**config.mk**
```make
export PLATFORM = asap7
export DESIGN_NAME = am_chain_ctrl
export DESIGN_NICKNAME = d
export VERILOG_FILES = /design/src/rtl/am_ctrl_pkg.sv /design/src/rtl/am_peak_win.sv /design/src/rtl/am_chain_ctrl.sv
export SDC_FILE = /design/constraint.sdc
export NUM_CORES = 1
export LEC_CHECK = 0
export ABC_AREA = 1
export ABC_CLOCK_PERIOD_IN_PS = 720
export BUFFER_PORTS_ARGS = -buffer_cell BUFx3_ASAP7_75t_R
export CORE_MARGIN = 1.2
export CORE_UTILIZATION = 30
export CORNER = BC
export DETAILED_ROUTE_END_ITERATION = 16
export SETUP_SLACK_MARGIN = 20.0
export SYNTH_ARGS = -nofsm -noshare
export SYNTH_HDL_FRONTEND = slang
export SYNTH_HIERARCHICAL = 1
export SYNTH_MINIMUM_KEEP_SIZE = 0
export SYNTH_SLANG_ARGS = --single-unit
export TNS_END_PERCENT = 50
```
**constraint.sdc**
```tcl
# times in ps, capacitances in fF
create_clock -name clk1 -period 720 [get_ports clk1]
set_clock_uncertainty 20 [all_clocks]
set_input_delay 144 -clock clk1 [delete_from_list [all_inputs] [get_ports clk1]]
set_output_delay 144 -clock clk1 [all_outputs]
set_load 10 [all_outputs]
```
**src/rtl/am_ctrl_pkg.sv**
```systemverilog
// Shared types and helpers for the AM chain controller: FSM state codes,
// sample widths and the per-sample deviation from mid-scale.
package am_ctrl_pkg;

  localparam int DEV_W = 7;
  localparam int AD_W  = 8;
  localparam logic [AD_W-1:0] MID = 8'd128;

  typedef enum logic [1:0] {
    ST_IDLE   = 2'd0,
    ST_FLUSH  = 2'd1,
    ST_SEARCH = 2'd2,
    ST_LOCK   = 2'd3
  } state_e;

  // Distance from mid-scale; symmetric so 127 and 128 both give 0.
  function automatic logic [DEV_W-1:0] calc_dev(input logic [AD_W-1:0] d);
    return (d >= MID) ? DEV_W'(d - MID) : DEV_W'((MID - 1'b1) - d);
  endfunction

endpackage

```
**src/rtl/am_peak_win.sv**
```systemverilog
// Window counter, running peak deviation, latched window peak and win_end.
// With AM_CTRL_OVLD_EN defined, also counts rail hits (0/255) per window.
module am_peak_win
  import am_ctrl_pkg::*;
#(
  parameter int WIN_LEN = 1024
`ifdef AM_CTRL_OVLD_EN
  , parameter int OVLD_LIM = 8
`endif
) (
  input  logic             clk1,
  input  logic             sys_rst_n,
  input  logic             run_i,
  input  logic             run_nxt_i,
  input  logic [AD_W-1:0]  ad_data_i,
  output logic             win_end_o,
  output logic [DEV_W-1:0] win_peak_o,
  output logic [DEV_W-1:0] peak_level_o
`ifdef AM_CTRL_OVLD_EN
  , output logic           ovld_d_o
  , output logic           ovld_o
`endif
);

  localparam int CW = $clog2(WIN_LEN);
  localparam logic [CW-1:0] LAST = CW'(WIN_LEN - 1);

  logic [CW-1:0]    cnt_q, cnt_d;
  logic [DEV_W-1:0] run_pk_q, run_pk_d;
  logic [DEV_W-1:0] lvl_q, lvl_d;
  logic [DEV_W-1:0] dev;
  logic             win_end_q, win_end_d;

  // win_end is registered from the next count so it is high exactly while
  // sample WIN_LEN-1 is on ad_data; win_peak_o already includes that sample.
  always_comb begin
    dev        = calc_dev(ad_data_i);
    win_peak_o = (dev > run_pk_q) ? dev : run_pk_q;
    cnt_d      = run_i ? cnt_q + 1'b1 : '0;
    win_end_d  = run_nxt_i && (cnt_d == LAST);
    run_pk_d   = '0;
    lvl_d      = lvl_q;
    if (run_i) begin
      if (win_end_q) lvl_d = win_peak_o;
      else           run_pk_d = win_peak_o;
    end
  end

  always_ff @(posedge clk1 or negedge sys_rst_n) begin
    if (!sys_rst_n) begin
      cnt_q     <= '0;
      run_pk_q  <= '0;
      lvl_q     <= '0;
      win_end_q <= 1'b0;
    end else begin
      cnt_q     <= cnt_d;
      run_pk_q  <= run_pk_d;
      lvl_q     <= lvl_d;
      win_end_q <= win_end_d;
    end
  end

  assign win_end_o    = win_end_q;
  assign peak_level_o = lvl_q;

`ifdef AM_CTRL_OVLD_EN
  localparam int RW = $clog2(WIN_LEN + 1);

  logic [RW-1:0] rail_q, rail_d, rail_sum;
  logic          ovld_q;
  logic          hit;

  always_comb begin
    hit      = (ad_data_i == '0) || (ad_data_i == '1);
    rail_sum = rail_q + RW'(hit);
    rail_d   = '0;
    ovld_d_o = ovld_q;
    if (run_i) begin
      if (win_end_q) ovld_d_o = (32'(rail_sum) > OVLD_LIM);
      else           rail_d   = rail_sum;
    end
  end

  always_ff @(posedge clk1 or negedge sys_rst_n) begin
    if (!sys_rst_n) begin
      rail_q <= '0;
      ovld_q <= 1'b0;
    end else begin
      rail_q <= rail_d;
      ovld_q <= ovld_d_o;
    end
  end

  assign ovld_o = ovld_q;
`endif

endmodule

```
**src/rtl/am_chain_ctrl.sv**
```systemverilog
// Sequencing/carrier-supervision FSM for the AM demod chain (IDLE/FLUSH/
// SEARCH/LOCK). AM_CTRL_OVLD_EN adds the ovld output and overload mute.
module am_chain_ctrl
  import am_ctrl_pkg::*;
#(
  parameter int WARMUP_CYC = 64,
  parameter int WIN_LEN    = 1024,
  parameter int ON_THRESH  = 16,
  parameter int OFF_THRESH = 8,
  parameter int LOSS_WINS  = 2
`ifdef AM_CTRL_OVLD_EN
  , parameter int OVLD_LIM = 8
`endif
) (
  input  logic             clk1,
  input  logic             sys_rst_n,
  input  logic             enable,
  input  logic [AD_W-1:0]  ad_data,
  input  logic             fir_valid,
  output logic             fir_sink_valid,
  output logic             da_mute,
  output logic             carrier_ok,
  output logic [DEV_W-1:0] peak_level,
  output logic [2:0]       state,
  output logic             win_end
`ifdef AM_CTRL_OVLD_EN
  , output logic           ovld
`endif
);

  localparam int WW = $clog2(WARMUP_CYC + 1);
  localparam int LW = $clog2(LOSS_WINS + 1);

  state_e           state_q, state_d;
  logic [WW-1:0]    warm_q, warm_d, warm_inc;
  logic [LW-1:0]    weak_q, weak_d, weak_inc;
  logic             fsv_q, mute_q, ok_q, mute_d;
  logic [DEV_W-1:0] win_peak;
  logic             ovld_nxt;

  am_peak_win #(
    .WIN_LEN     (WIN_LEN)
`ifdef AM_CTRL_OVLD_EN
    , .OVLD_LIM  (OVLD_LIM)
`endif
  ) u_peak (
    .clk1        (clk1),
    .sys_rst_n   (sys_rst_n),
    .run_i       (state_q != ST_IDLE),
    .run_nxt_i   (state_d != ST_IDLE),
    .ad_data_i   (ad_data),
    .win_end_o   (win_end),
    .win_peak_o  (win_peak),
    .peak_level_o(peak_level)
`ifdef AM_CTRL_OVLD_EN
    , .ovld_d_o  (ovld_nxt)
    , .ovld_o    (ovld)
`endif
  );

`ifndef AM_CTRL_OVLD_EN
  assign ovld_nxt = 1'b0;
`endif

  // Later assignments override earlier ones: enable beats fir_valid loss,
  // which beats any window-driven transition.
  always_comb begin
    state_d  = state_q;
    warm_inc = warm_q + 1'b1;
    weak_inc = weak_q + 1'b1;
    warm_d   = warm_q;
    weak_d   = weak_q;
    case (state_q)
      ST_IDLE:   if (enable) state_d = ST_FLUSH;
      ST_FLUSH: begin
        if (fir_valid) begin
          warm_d = warm_inc;
          if (warm_inc == WW'(WARMUP_CYC)) state_d = ST_SEARCH;
        end else begin
          warm_d = '0;
        end
      end
      ST_SEARCH: if (win_end && (win_peak >= DEV_W'(ON_THRESH))) state_d = ST_LOCK;
      ST_LOCK: begin
        if (win_end) begin
          if (win_peak < DEV_W'(OFF_THRESH)) begin
            weak_d = weak_inc;
            if (weak_inc == LW'(LOSS_WINS)) state_d = ST_SEARCH;
          end else begin
            weak_d = '0;
          end
        end
      end
      default:   state_d = ST_IDLE;
    endcase
    if (!fir_valid && ((state_q == ST_SEARCH) || (state_q == ST_LOCK))) state_d = ST_FLUSH;
    if (!enable) state_d = ST_IDLE;
    if (state_d != ST_FLUSH) warm_d = '0;
    if (state_d != ST_LOCK)  weak_d = '0;
    mute_d = (state_d != ST_LOCK) || ovld_nxt;
  end

  always_ff @(posedge clk1 or negedge sys_rst_n) begin
    if (!sys_rst_n) begin
      state_q <= ST_IDLE;
      warm_q  <= '0;
      weak_q  <= '0;
      fsv_q   <= 1'b0;
      mute_q  <= 1'b1;
      ok_q    <= 1'b0;
    end else begin
      state_q <= state_d;
      warm_q  <= warm_d;
      weak_q  <= weak_d;
      fsv_q   <= (state_d != ST_IDLE);
      mute_q  <= mute_d;
      ok_q    <= (state_d == ST_LOCK);
    end
  end

  // fir_sink_valid is a plain qualifier: high whenever the chain is running.
  assign fir_sink_valid = fsv_q;
  assign da_mute        = mute_q;
  assign carrier_ok     = ok_q;
  assign state          = {1'b0, state_q};

endmodule

```
==> flow_summary.json, run 1 <==
{
  "routedWlPerCell_um": 1.45,
  "row_count": 41,
  "numCtsBuffers": 5,
  "place.gp.congestion": 0.517,
  "cp-start-kind": "input port",
  "path_buf_inv": 2,
  "clock_path_buffers": 2,
  "cts_root_buf": "BUFx4",
  "yosysWarnings": 33,
  "clock_latency_ps": 43,
  "timing.final.crit_share_pct": 61.8,
  "crit_fanout": 9,
  "grt_use_total_pct": 4.14,
  "path_class": "input port to register",
  "placed_area_sq_um": 43.9,
  "cts_hold_buf": 0,
  "max_freq_mhz": 2250,
  "cts_tree": "built",
  "hp-start": "weak_q[1]",
  "min_to": "weak_q[1]",
  "grt_max_degree": 40,
  "fp.dieH_um": 13.7,
  "ff2ff_setup_slack_ps": 361,
  "hold_viol_final": 0,
  "viasPerCell": 5.55,
  "portBuffers": 24,
  "setup-violations-final": 0,
  "antenna_cells": 0,
  "clock-sinks": 39,
  "irDropWorstVdd_uv": 1290,
  "grt_pass1_wl_um": 1050,
  "htreeDepth": 2,
  "drive_above_1_share_pct": 24.4,
  "cp_slowest_cell": "XOR2x2",
  "p_leak_nw": 23.0,
  "core_area_sq_um": 124,
  "dr_total_vias": 2342,
  "post_cts_resized": 0,
  "fin_util_pct": 35.9,
  "worstPathArrival_ps": 453,
  "clkTransAtPathRegs_ps": 18,
  "crit_path_end_kind": "register",
  "tightestPinTransition_ps": 94.2,
  "drv_slew": 0,
  "crit_path_frequent_cell": "OAI21x1",
  "post_synth.cell_area_avg_sq_um": 0.139,
  "routed_wl_um": 612,
  "postCtsSetupBuffers": 0,
  "antenna_left": 0,
  "netlist_instances": 276,
  "holdPathStages": 1,
  "ios": 26,
  "power_density_nw_per_um2": 3870,
  "dr.first_iter.drc_count": 79,
  "fin_nets": 351,
  "place_inst": 414,
  "r2r_cells": 16,
  "slew_headroom_pct": 70.6,
  "crit_family": "simple AND/OR/NAND/NOR gates",
  "area_growth_pct": 16.8,
  "final_cell_count_no_fill": 422,
  "crit_chain": "BUFx3, XOR2x2, XOR2x2, NAND2x1, NOR2x1, NAND2x2, OAI21x1, INVx2, AO21x1, NOR2x1, NAND3x1, OAI21x1, NAND2x1, OAI21x1, NOR2x2, NAND3x2, OAI21x1",
  "finalSetupTns_ps": 0,
  "post-route-cell-area_sq_um": 44.6,
  "design.die.area_sq_um": 187,
  "status": "completed",
  "chipWidth_um": 13.7,
  "drv_cap": 0,
  "synthesis.area_sq_um": 38.2,
  "grt_setup_unrepaired": "false",
  "crit_required_ps": 728,
  "start_util_pct": 30.7,
  "firstDrtPassIters": 2,
  "rr_startpoint": "u_peak/run_pk_q[4]",
  "r2r-end": "warm_q[1]",
  "grt_pass1_vias": 2235,
  "dpl.hpwl_um": 476,
  "fin_crit_ps": 445,
  "gr-total-overflow": 0,
  "drcViolationCount": 0,
  "max_stage_delay_ps": 35,
  "worstHoldPathType": "register to register"
}
==> worst max path at each step <==
stage | startpoint | to | slack [ps] | cells past startpoint
finish | ad_data[7] | warm_q[1] | 275 | 17
global route | ad_data[7] | warm_q[1] | 265 | 17
CTS | ad_data[7] | warm_q[1] | 275 | 17
detailed placement | ad_data[7] | warm_q[1] | 231 | 17
global placement | ad_data[7] | warm_q[6] | 234 | 17
floorplan | ad_data[7] | warm_q[1] | 257 | 17
==> cell usage in the layout (no fill, tap or decap), types with 2 or more instances in the layout <==
master	instances
INVx3	2
NAND2x1	36
OA21x2	5
NOR2x1	29
XOR2x1	2
XNOR2x2	9
NAND2x2	4
OAI21x1	20
NOR3x1	2
AO21x1	13
NOR2x2	4
NAND3x1	7
DFFASRHQNx1	39
OR4x1	3
INVx1	42
BUFx3	24
AND3x1	5
INVx2	2
AND2x2	8
TIEHIx1	39
OAI22x1	2
BUFx4	5
XOR2x2	14
AOI21x1	15
==> registers in the layout, summed over array words and instances (netlist names) <==
name,count
carrier_ok,1
da_mute,1
fir_sink_valid,1
state_q,2
u_peak/cnt_q,10
u_peak/peak_level_o,7
u_peak/run_pk_q,7
u_peak/win_end_o,1
warm_q,7
weak_q,2
==> final cells by class <==
| class | instances | area (sq um) |
|---|---|---|
| flip-flops and latches | 39 | 14.8 |
| repair buffers | 24 | 2.10 |
| clock buffers | 5 | 0.510 |
| inverters | 45 | 2.06 |
| multi-input cells | 184 | 20.8 |
| fillers | 591 | 79.7 |
| clock inverters | 3 | 0.233 |
| well taps | 82 | 2.39 |
| tie cells | 40 | 1.75 |
==> power breakdown <==
| part | leakage (nW) | internal, mW | switching (mW) | total, mW |
|---|---|---|---|---|
| Combinational | 18.3 | 0.0235 | 0.0353 | 0.0589 |
| Sequential | 4.20 | 0.0581 | 0.00699 | 0.0651 |
| Clock | 0.544 | 0.0190 | 0.0298 | 0.0489 |
==> metrics by stage <==
step                      total power [mW]  setup WS (ps)  hold WS (ps)
after floorplan                      0.119            257          23.1
after global placement               0.126            234          25.0
after detailed placement             0.126            231          24.6
after CTS                            0.175            275          25.1
after global routing                 0.180            265          27.0
final                                0.173            275          25.3
==> layer usage <==
layer,global-route usage [%],vias to the layer above,wire (um)
M3,8.22,64,309
M5,1.20,0,16
M1,-,937,-
M2,9.45,1318,259
M6,0,0,0
M7,0,-,0
M4,1.32,23,26
Power figures use the tool's default switching activity.
==> run 2: changes to the inputs <==
ABC_AREA = 0   (was 1)
ABC_CLOCK_PERIOD_IN_PS = 460   (was 720)
clock period = 460 ps   (was 720 ps; I/O delays follow)
==> run 2 against run 1 <==
Cell count fell by 13%. Global-route usage rose by 0.12 points. Sequential power rose by 46%. Via count fell by 6.1%. Sequential cell count did not move. Count of clock-buffer cells in the layout rose by 3. Hold slack improved by 4.8 ps. Synthesized cell count fell by 17%. Die area fell by 10%. First-iteration DRC count rose by 5.1%. Power rose by 50%. Critical path type unchanged. Highest routed layer unchanged.
==> flow_summary.json, run 2 <==
{
  "status": "completed",
  "clock-sinks": 39,
  "irDropWorstVdd_uv": 1440,
  "grt_pass1_vias": 2056,
  "post_synth.cell_area_avg_sq_um": 0.147,
  "min_to": "weak_q[1]",
  "drv_slew": 0,
  "drcViolationCount": 0,
  "p_comb_share_pct": 33.1,
  "fin_nets": 302,
  "clock_latency_ps": 39,
  "m3_usage_pct": 8.78,
  "tightestPinTransition_ps": 104,
  "holdPathStages": 2,
  "viasPerCell": 5.99,
  "switching_power_mw": 0.0948,
  "grt_setup_unrepaired": "false",
  "cts_root_buf": "BUFx2",
  "design.die.area_sq_um": 168,
  "finalPower_mw": 0.259,
  "r2r_cells": 12,
  "worstPathArrival_ps": 410,
  "pwr-share-clk_pct": 30.2,
  "largest_reg_flops": 10,
  "path_class": "input port to register",
  "path_buf_inv": 1,
  "regMostFlops": "u_peak/cnt_q",
  "firstDrtPassIters": 3,
  "p_seq_share_pct": 36.6,
  "area_growth_pct": 18.3,
  "crit_fanout": 11,
  "crit_family": "simple AND/OR/NAND/NOR gates",
  "htreeDepth": 2,
  "setup-violations-final": 0,
  "grt_use_total_pct": 4.26,
  "yosysWarnings": 33,
  "grt_pass1_wl_um": 927,
  "clock_path_buffers": 2,
  "max_freq_mhz": 2470,
  "fin_crit_ps": 405,
  "hp-start": "weak_q[1]",
  "cts_hold_buf": 0,
  "drive_above_1_share_pct": 34.7,
  "grt_max_degree": 40,
  "hold_viol_final": 0,
  "crit_path_frequent_cell": "XNOR2x2",
  "dpl.hpwl_um": 428,
  "core_area_sq_um": 108,
  "power_density_nw_per_um2": 6530,
  "intPower_mw": 0.165,
  "p_leak_nw": 20.0,
  "crit_chain": "BUFx3, XNOR2x2, XNOR2x2, OA211x2, AND3x1, OA21x2, OR2x2, OR4x1, OR5x1, AO22x2, AND2x2, NAND2x1, AND5x1",
  "cp_slowest_cell": "OR4x1",
  "synthesis.area_sq_um": 33.6,
  "post_cts_resized": 0,
  "ios": 26,
  "cts_tree": "built",
  "worstHoldPathType": "register to register",
  "antenna_left": 0,
  "drv_cap": 0,
  "final_cell_mix": "DFFASRHQNx1, TIEHIx1, INVx1",
  "postCtsSetupBuffers": 0,
  "routed_wl_um": 569,
  "dr_total_vias": 2199,
  "gr-total-overflow": 0,
  "max_stage_delay_ps": 35,
  "start_util_pct": 31.1,
  "ff2ff_setup_slack_ps": 75,
  "fp.dieH_um": 13.0,
  "crit_path_end_kind": "register",
  "cp-start-kind": "input port",
  "portBuffers": 24,
  "dr.first_iter.drc_count": 83,
  "use_m2_pct": 9.31,
  "routedWlPerCell_um": 1.55,
  "slew_headroom_pct": 67.5,
  "place.gp.congestion": 0.547,
  "grt-busiest-layer": "M2",
  "timing.final.crit_share_pct": 88.0,
  "swShare_pct": 36.6,
  "r2r-end": "warm_q[5]",
  "chipWidth_um": 13.0,
  "crit_required_ps": 465,
  "netlist_instances": 228,
  "use_m4_pct": 1.17,
  "row_count": 38,
  "rr_startpoint": "u_peak/run_pk_q[6]",
  "numCtsBuffers": 5,
  "antenna_cells": 0,
  "finalSetupTns_ps": 0,
  "clkTransAtPathRegs_ps": 25
}
## run 2: worst max path at each step
stage	slack, ps	to	from	cells past startpoint
final	55	warm_q[5]	ad_data[7]	13
after global routing	51	warm_q[5]	ad_data[7]	13
after CTS	57	warm_q[5]	ad_data[7]	13
after detailed placement	15	warm_q[5]	ad_data[7]	13
after global placement	18	warm_q[5]	ad_data[7]	13
after floorplan	41	weak_q[0]	ad_data[7]	14
## run 2: tightest hold or removal path: cells and delay by family, from the launching register on
kind,cells,cell delay [ps]
AND/OR/NAND/NOR,1,12
flip-flops,1,46
AO/OA/AOI/OAI,1,7
## run 2: power groups by stage
| stage | logic (mW) | registers [mW] | clock network [mW] |
|---|---|---|---|
| floorplan | 0.0764 | 0.0964 | 0 |
| detailed placement | 0.0862 | 0.0976 | 0 |
| finish | 0.0860 | 0.0950 | 0.0784 |
| CTS | 0.0864 | 0.0951 | 0.0796 |
| global placement | 0.0858 | 0.0977 | 0 |
| global route | 0.0902 | 0.0958 | 0.0834 |
## run 2: through the flow
| stage | hold slack, ps | util, % | instance area [sq um] | instances | setup slack (ps) |
|---|---|---|---|---|---|
| after floorplan | 26.8 | - | 35.2 | 265 | 40.5 |
| after CTS | 29.8 | 36.7 | 39.7 | 367 | 56.7 |
| after global placement | 29.1 | 36.0 | 38.9 | 359 | 18.4 |
| after global routing | 29.5 | 36.7 | 39.7 | 367 | 50.5 |
| after detailed placement | 29.3 | 36.0 | 38.9 | 359 | 15.5 |
| final | 30.1 | 36.7 | 39.7 | 367 | 55.0 |
## run 2: final cells by class
type	instances	area, sq um
inverter	36	1.57
tap	76	2.22
multi-input combinational	143	16.4
tie	40	1.75
sequential	39	14.8
fill	523	68.3
timing repair buffer	25	2.19
clock buffer	8	0.787
## run 2: layer usage
layer / up-vias / routed length (um)
M1: 865 / -
M6: 0 / 0
M7: - / 0
M4: 19 / 22
M2: 1251 / 236
M5: 0 / 20
M3: 64 / 289
==> run 3: changes to the inputs <==
ABC_CLOCK_PERIOD_IN_PS = 395   (was 460)
CELL_PAD_IN_SITES_DETAIL_PLACEMENT = 1   (was not set)
CELL_PAD_IN_SITES_GLOBAL_PLACEMENT = 2   (was not set)
PLACE_DENSITY_LB_ADDON = 0.1   (was not set)
clock period = 395 ps   (was 460 ps; I/O delays follow)
==> run 3 against run 2 <==
Non-clock buffer count grew 22. Register-to-register slack lost 44 ps. Sequential cell count is the same. Global-route usage grew 0.68 points. Utilization grew 1.8 points. First-iteration DRC count shrank 22%. Sequential share of layout area shrank 1.8 points. Combinational power grew 41%. Cell area grew 5.0%. Hold slack lost 13 ps. Cell count grew 6.0%. Critical endpoint unchanged.
==> flow_summary.json, run 3 (synthesis results as in run 2) <==
{
  "fp.dieH_um": 13.0,
  "clock_path_buffers": 2,
  "cts_hold_buf": 0,
  "power_density_nw_per_um2": 7450,
  "crit_path_end_kind": "register",
  "numCtsBuffers": 5,
  "grt_pass1_vias": 2210,
  "largest_reg_flops": 10,
  "dpl.hpwl_um": 497,
  "crit_fanout": 6,
  "routedWlPerCell_um": 1.67,
  "grt_max_degree": 40,
  "grt_pass1_wl_um": 1070,
  "place.gp.congestion": 0.514,
  "ios": 26,
  "timing.final.crit_share_pct": 92.3,
  "finalSetupTns_ps": 0,
  "hold_viol_final": 0,
  "final_cell_count_no_fill": 389,
  "hold_ws_ps": 16.7,
  "grt_setup_unrepaired": "false",
  "dr.first_iter.drc_count": 65,
  "worstHoldPathType": "input port to register",
  "postCtsSetupBuffers": 0,
  "cts_root_buf": "BUFx2",
  "area_growth_pct": 24.2,
  "chipWidth_um": 13.0,
  "portBuffers": 24,
  "drv_cap": 0,
  "gr-total-overflow": 0,
  "crit_required_ps": 402,
  "clock_latency_ps": 41,
  "viasPerCell": 5.94,
  "regMostFlops": "u_peak/cnt_q",
  "final_cell_mix": "BUFx3, DFFASRHQNx1, TIEHIx1",
  "routed_wl_um": 651,
  "place_inst": 381,
  "worstPathArrival_ps": 371,
  "row_count": 38,
  "antenna_left": 0,
  "fin_crit_ps": 365,
  "firstDrtPassIters": 3,
  "path_class": "input port to register",
  "fin_util_pct": 38.6,
  "final_common_cell": "BUFx3",
  "fillers": 659,
  "cts_tree": "built",
  "setup-violations-final": 0,
  "p_leak_nw": 21.8,
  "max_freq_mhz": 2740,
  "antenna_cells": 0,
  "slew_headroom_pct": 67.2,
  "htreeDepth": 2,
  "clock-sinks": 39,
  "core_area_sq_um": 108,
  "start_util_pct": 31.1,
  "post_cts_resized": 0,
  "finalPower_mw": 0.311,
  "fin_nets": 324,
  "drive_above_1_share_pct": 39.9,
  "design.die.area_sq_um": 168,
  "drv_slew": 0,
  "holdPathStages": 1,
  "clkTransAtPathRegs_ps": 29,
  "r2r_cells": 14,
  "cp-start-kind": "input port",
  "dr_total_vias": 2311,
  "tightestPinTransition_ps": 105,
  "grt_use_total_pct": 4.93,
  "status": "completed",
  "irDropWorstVdd_uv": 1960,
  "drcViolationCount": 0
}
## run 3: routing by layer
metal	vias up	GRT usage (%)	wire, um
M2	1328	12.4	310
M6	0	0	0
M7	-	0	0
M4	16	2.03	40
M5	0	1.03	14
M1	908	-	-
M3	59	8.85	286
## run 3: worst paths after layout
| path | slack [ps] | from | to |
|---|---|---|---|
| max in group asynchronous | 281 | sys_rst_n | da_mute |
| worst max-delay path | 30 | ad_data[7] | warm_q[5] |
| worst min register to register | 30 | weak_q[1] | weak_q[1] |
| worst max register to register | 31 | u_peak/run_pk_q[6] | warm_q[5] |
| worst min-delay path | 17 | enable | fir_sink_valid |
| min in group asynchronous | 26 | sys_rst_n | u_peak/cnt_q[5] |
## run 3: power breakdown
part / total, mW / internal (mW) / switching [mW] / leakage, nW
Sequential: 0.111 / 0.101 / 0.0100 / 4.02
Clock: 0.0784 / 0.0219 / 0.0565 / 0.381
Combinational: 0.121 / 0.0635 / 0.0576 / 17.4
## run 3: final cells by class
type	count	area, sq um	area share, %
Clock buffer	5	0.365	0.874
Clock inverter	3	0.233	0.560
Inverter	36	1.57	3.78
Multi-Input combinational cell	143	16.5	39.7
Sequential cell	39	14.8	35.5
Tap cell	76	2.22	5.32
Tie cell	40	1.75	4.20
Timing Repair Buffer	47	4.23	10.1
## run 3: critical path, cell delays in order
cell,delay (ps)
BUFx3,15
XNOR2x2,25
XNOR2x2,25
OA211x2,29
AND3x4,24
OA21x2,18
OR2x2,17
OR4x1,29
OR5x1,30
AO22x2,22
AND2x2,19
NAND2x1,8
AND5x1,30
## run 3: through the flow
step / cell area (sq um) / worst slack, ps
CTS: 41.7 / 30.8
global placement: 41.1 / -9.05
floorplan: 35.4 / -4.29
finish: 41.7 / 30.4
global route: 41.7 / 22.1
detailed placement: 41.1 / -12.6
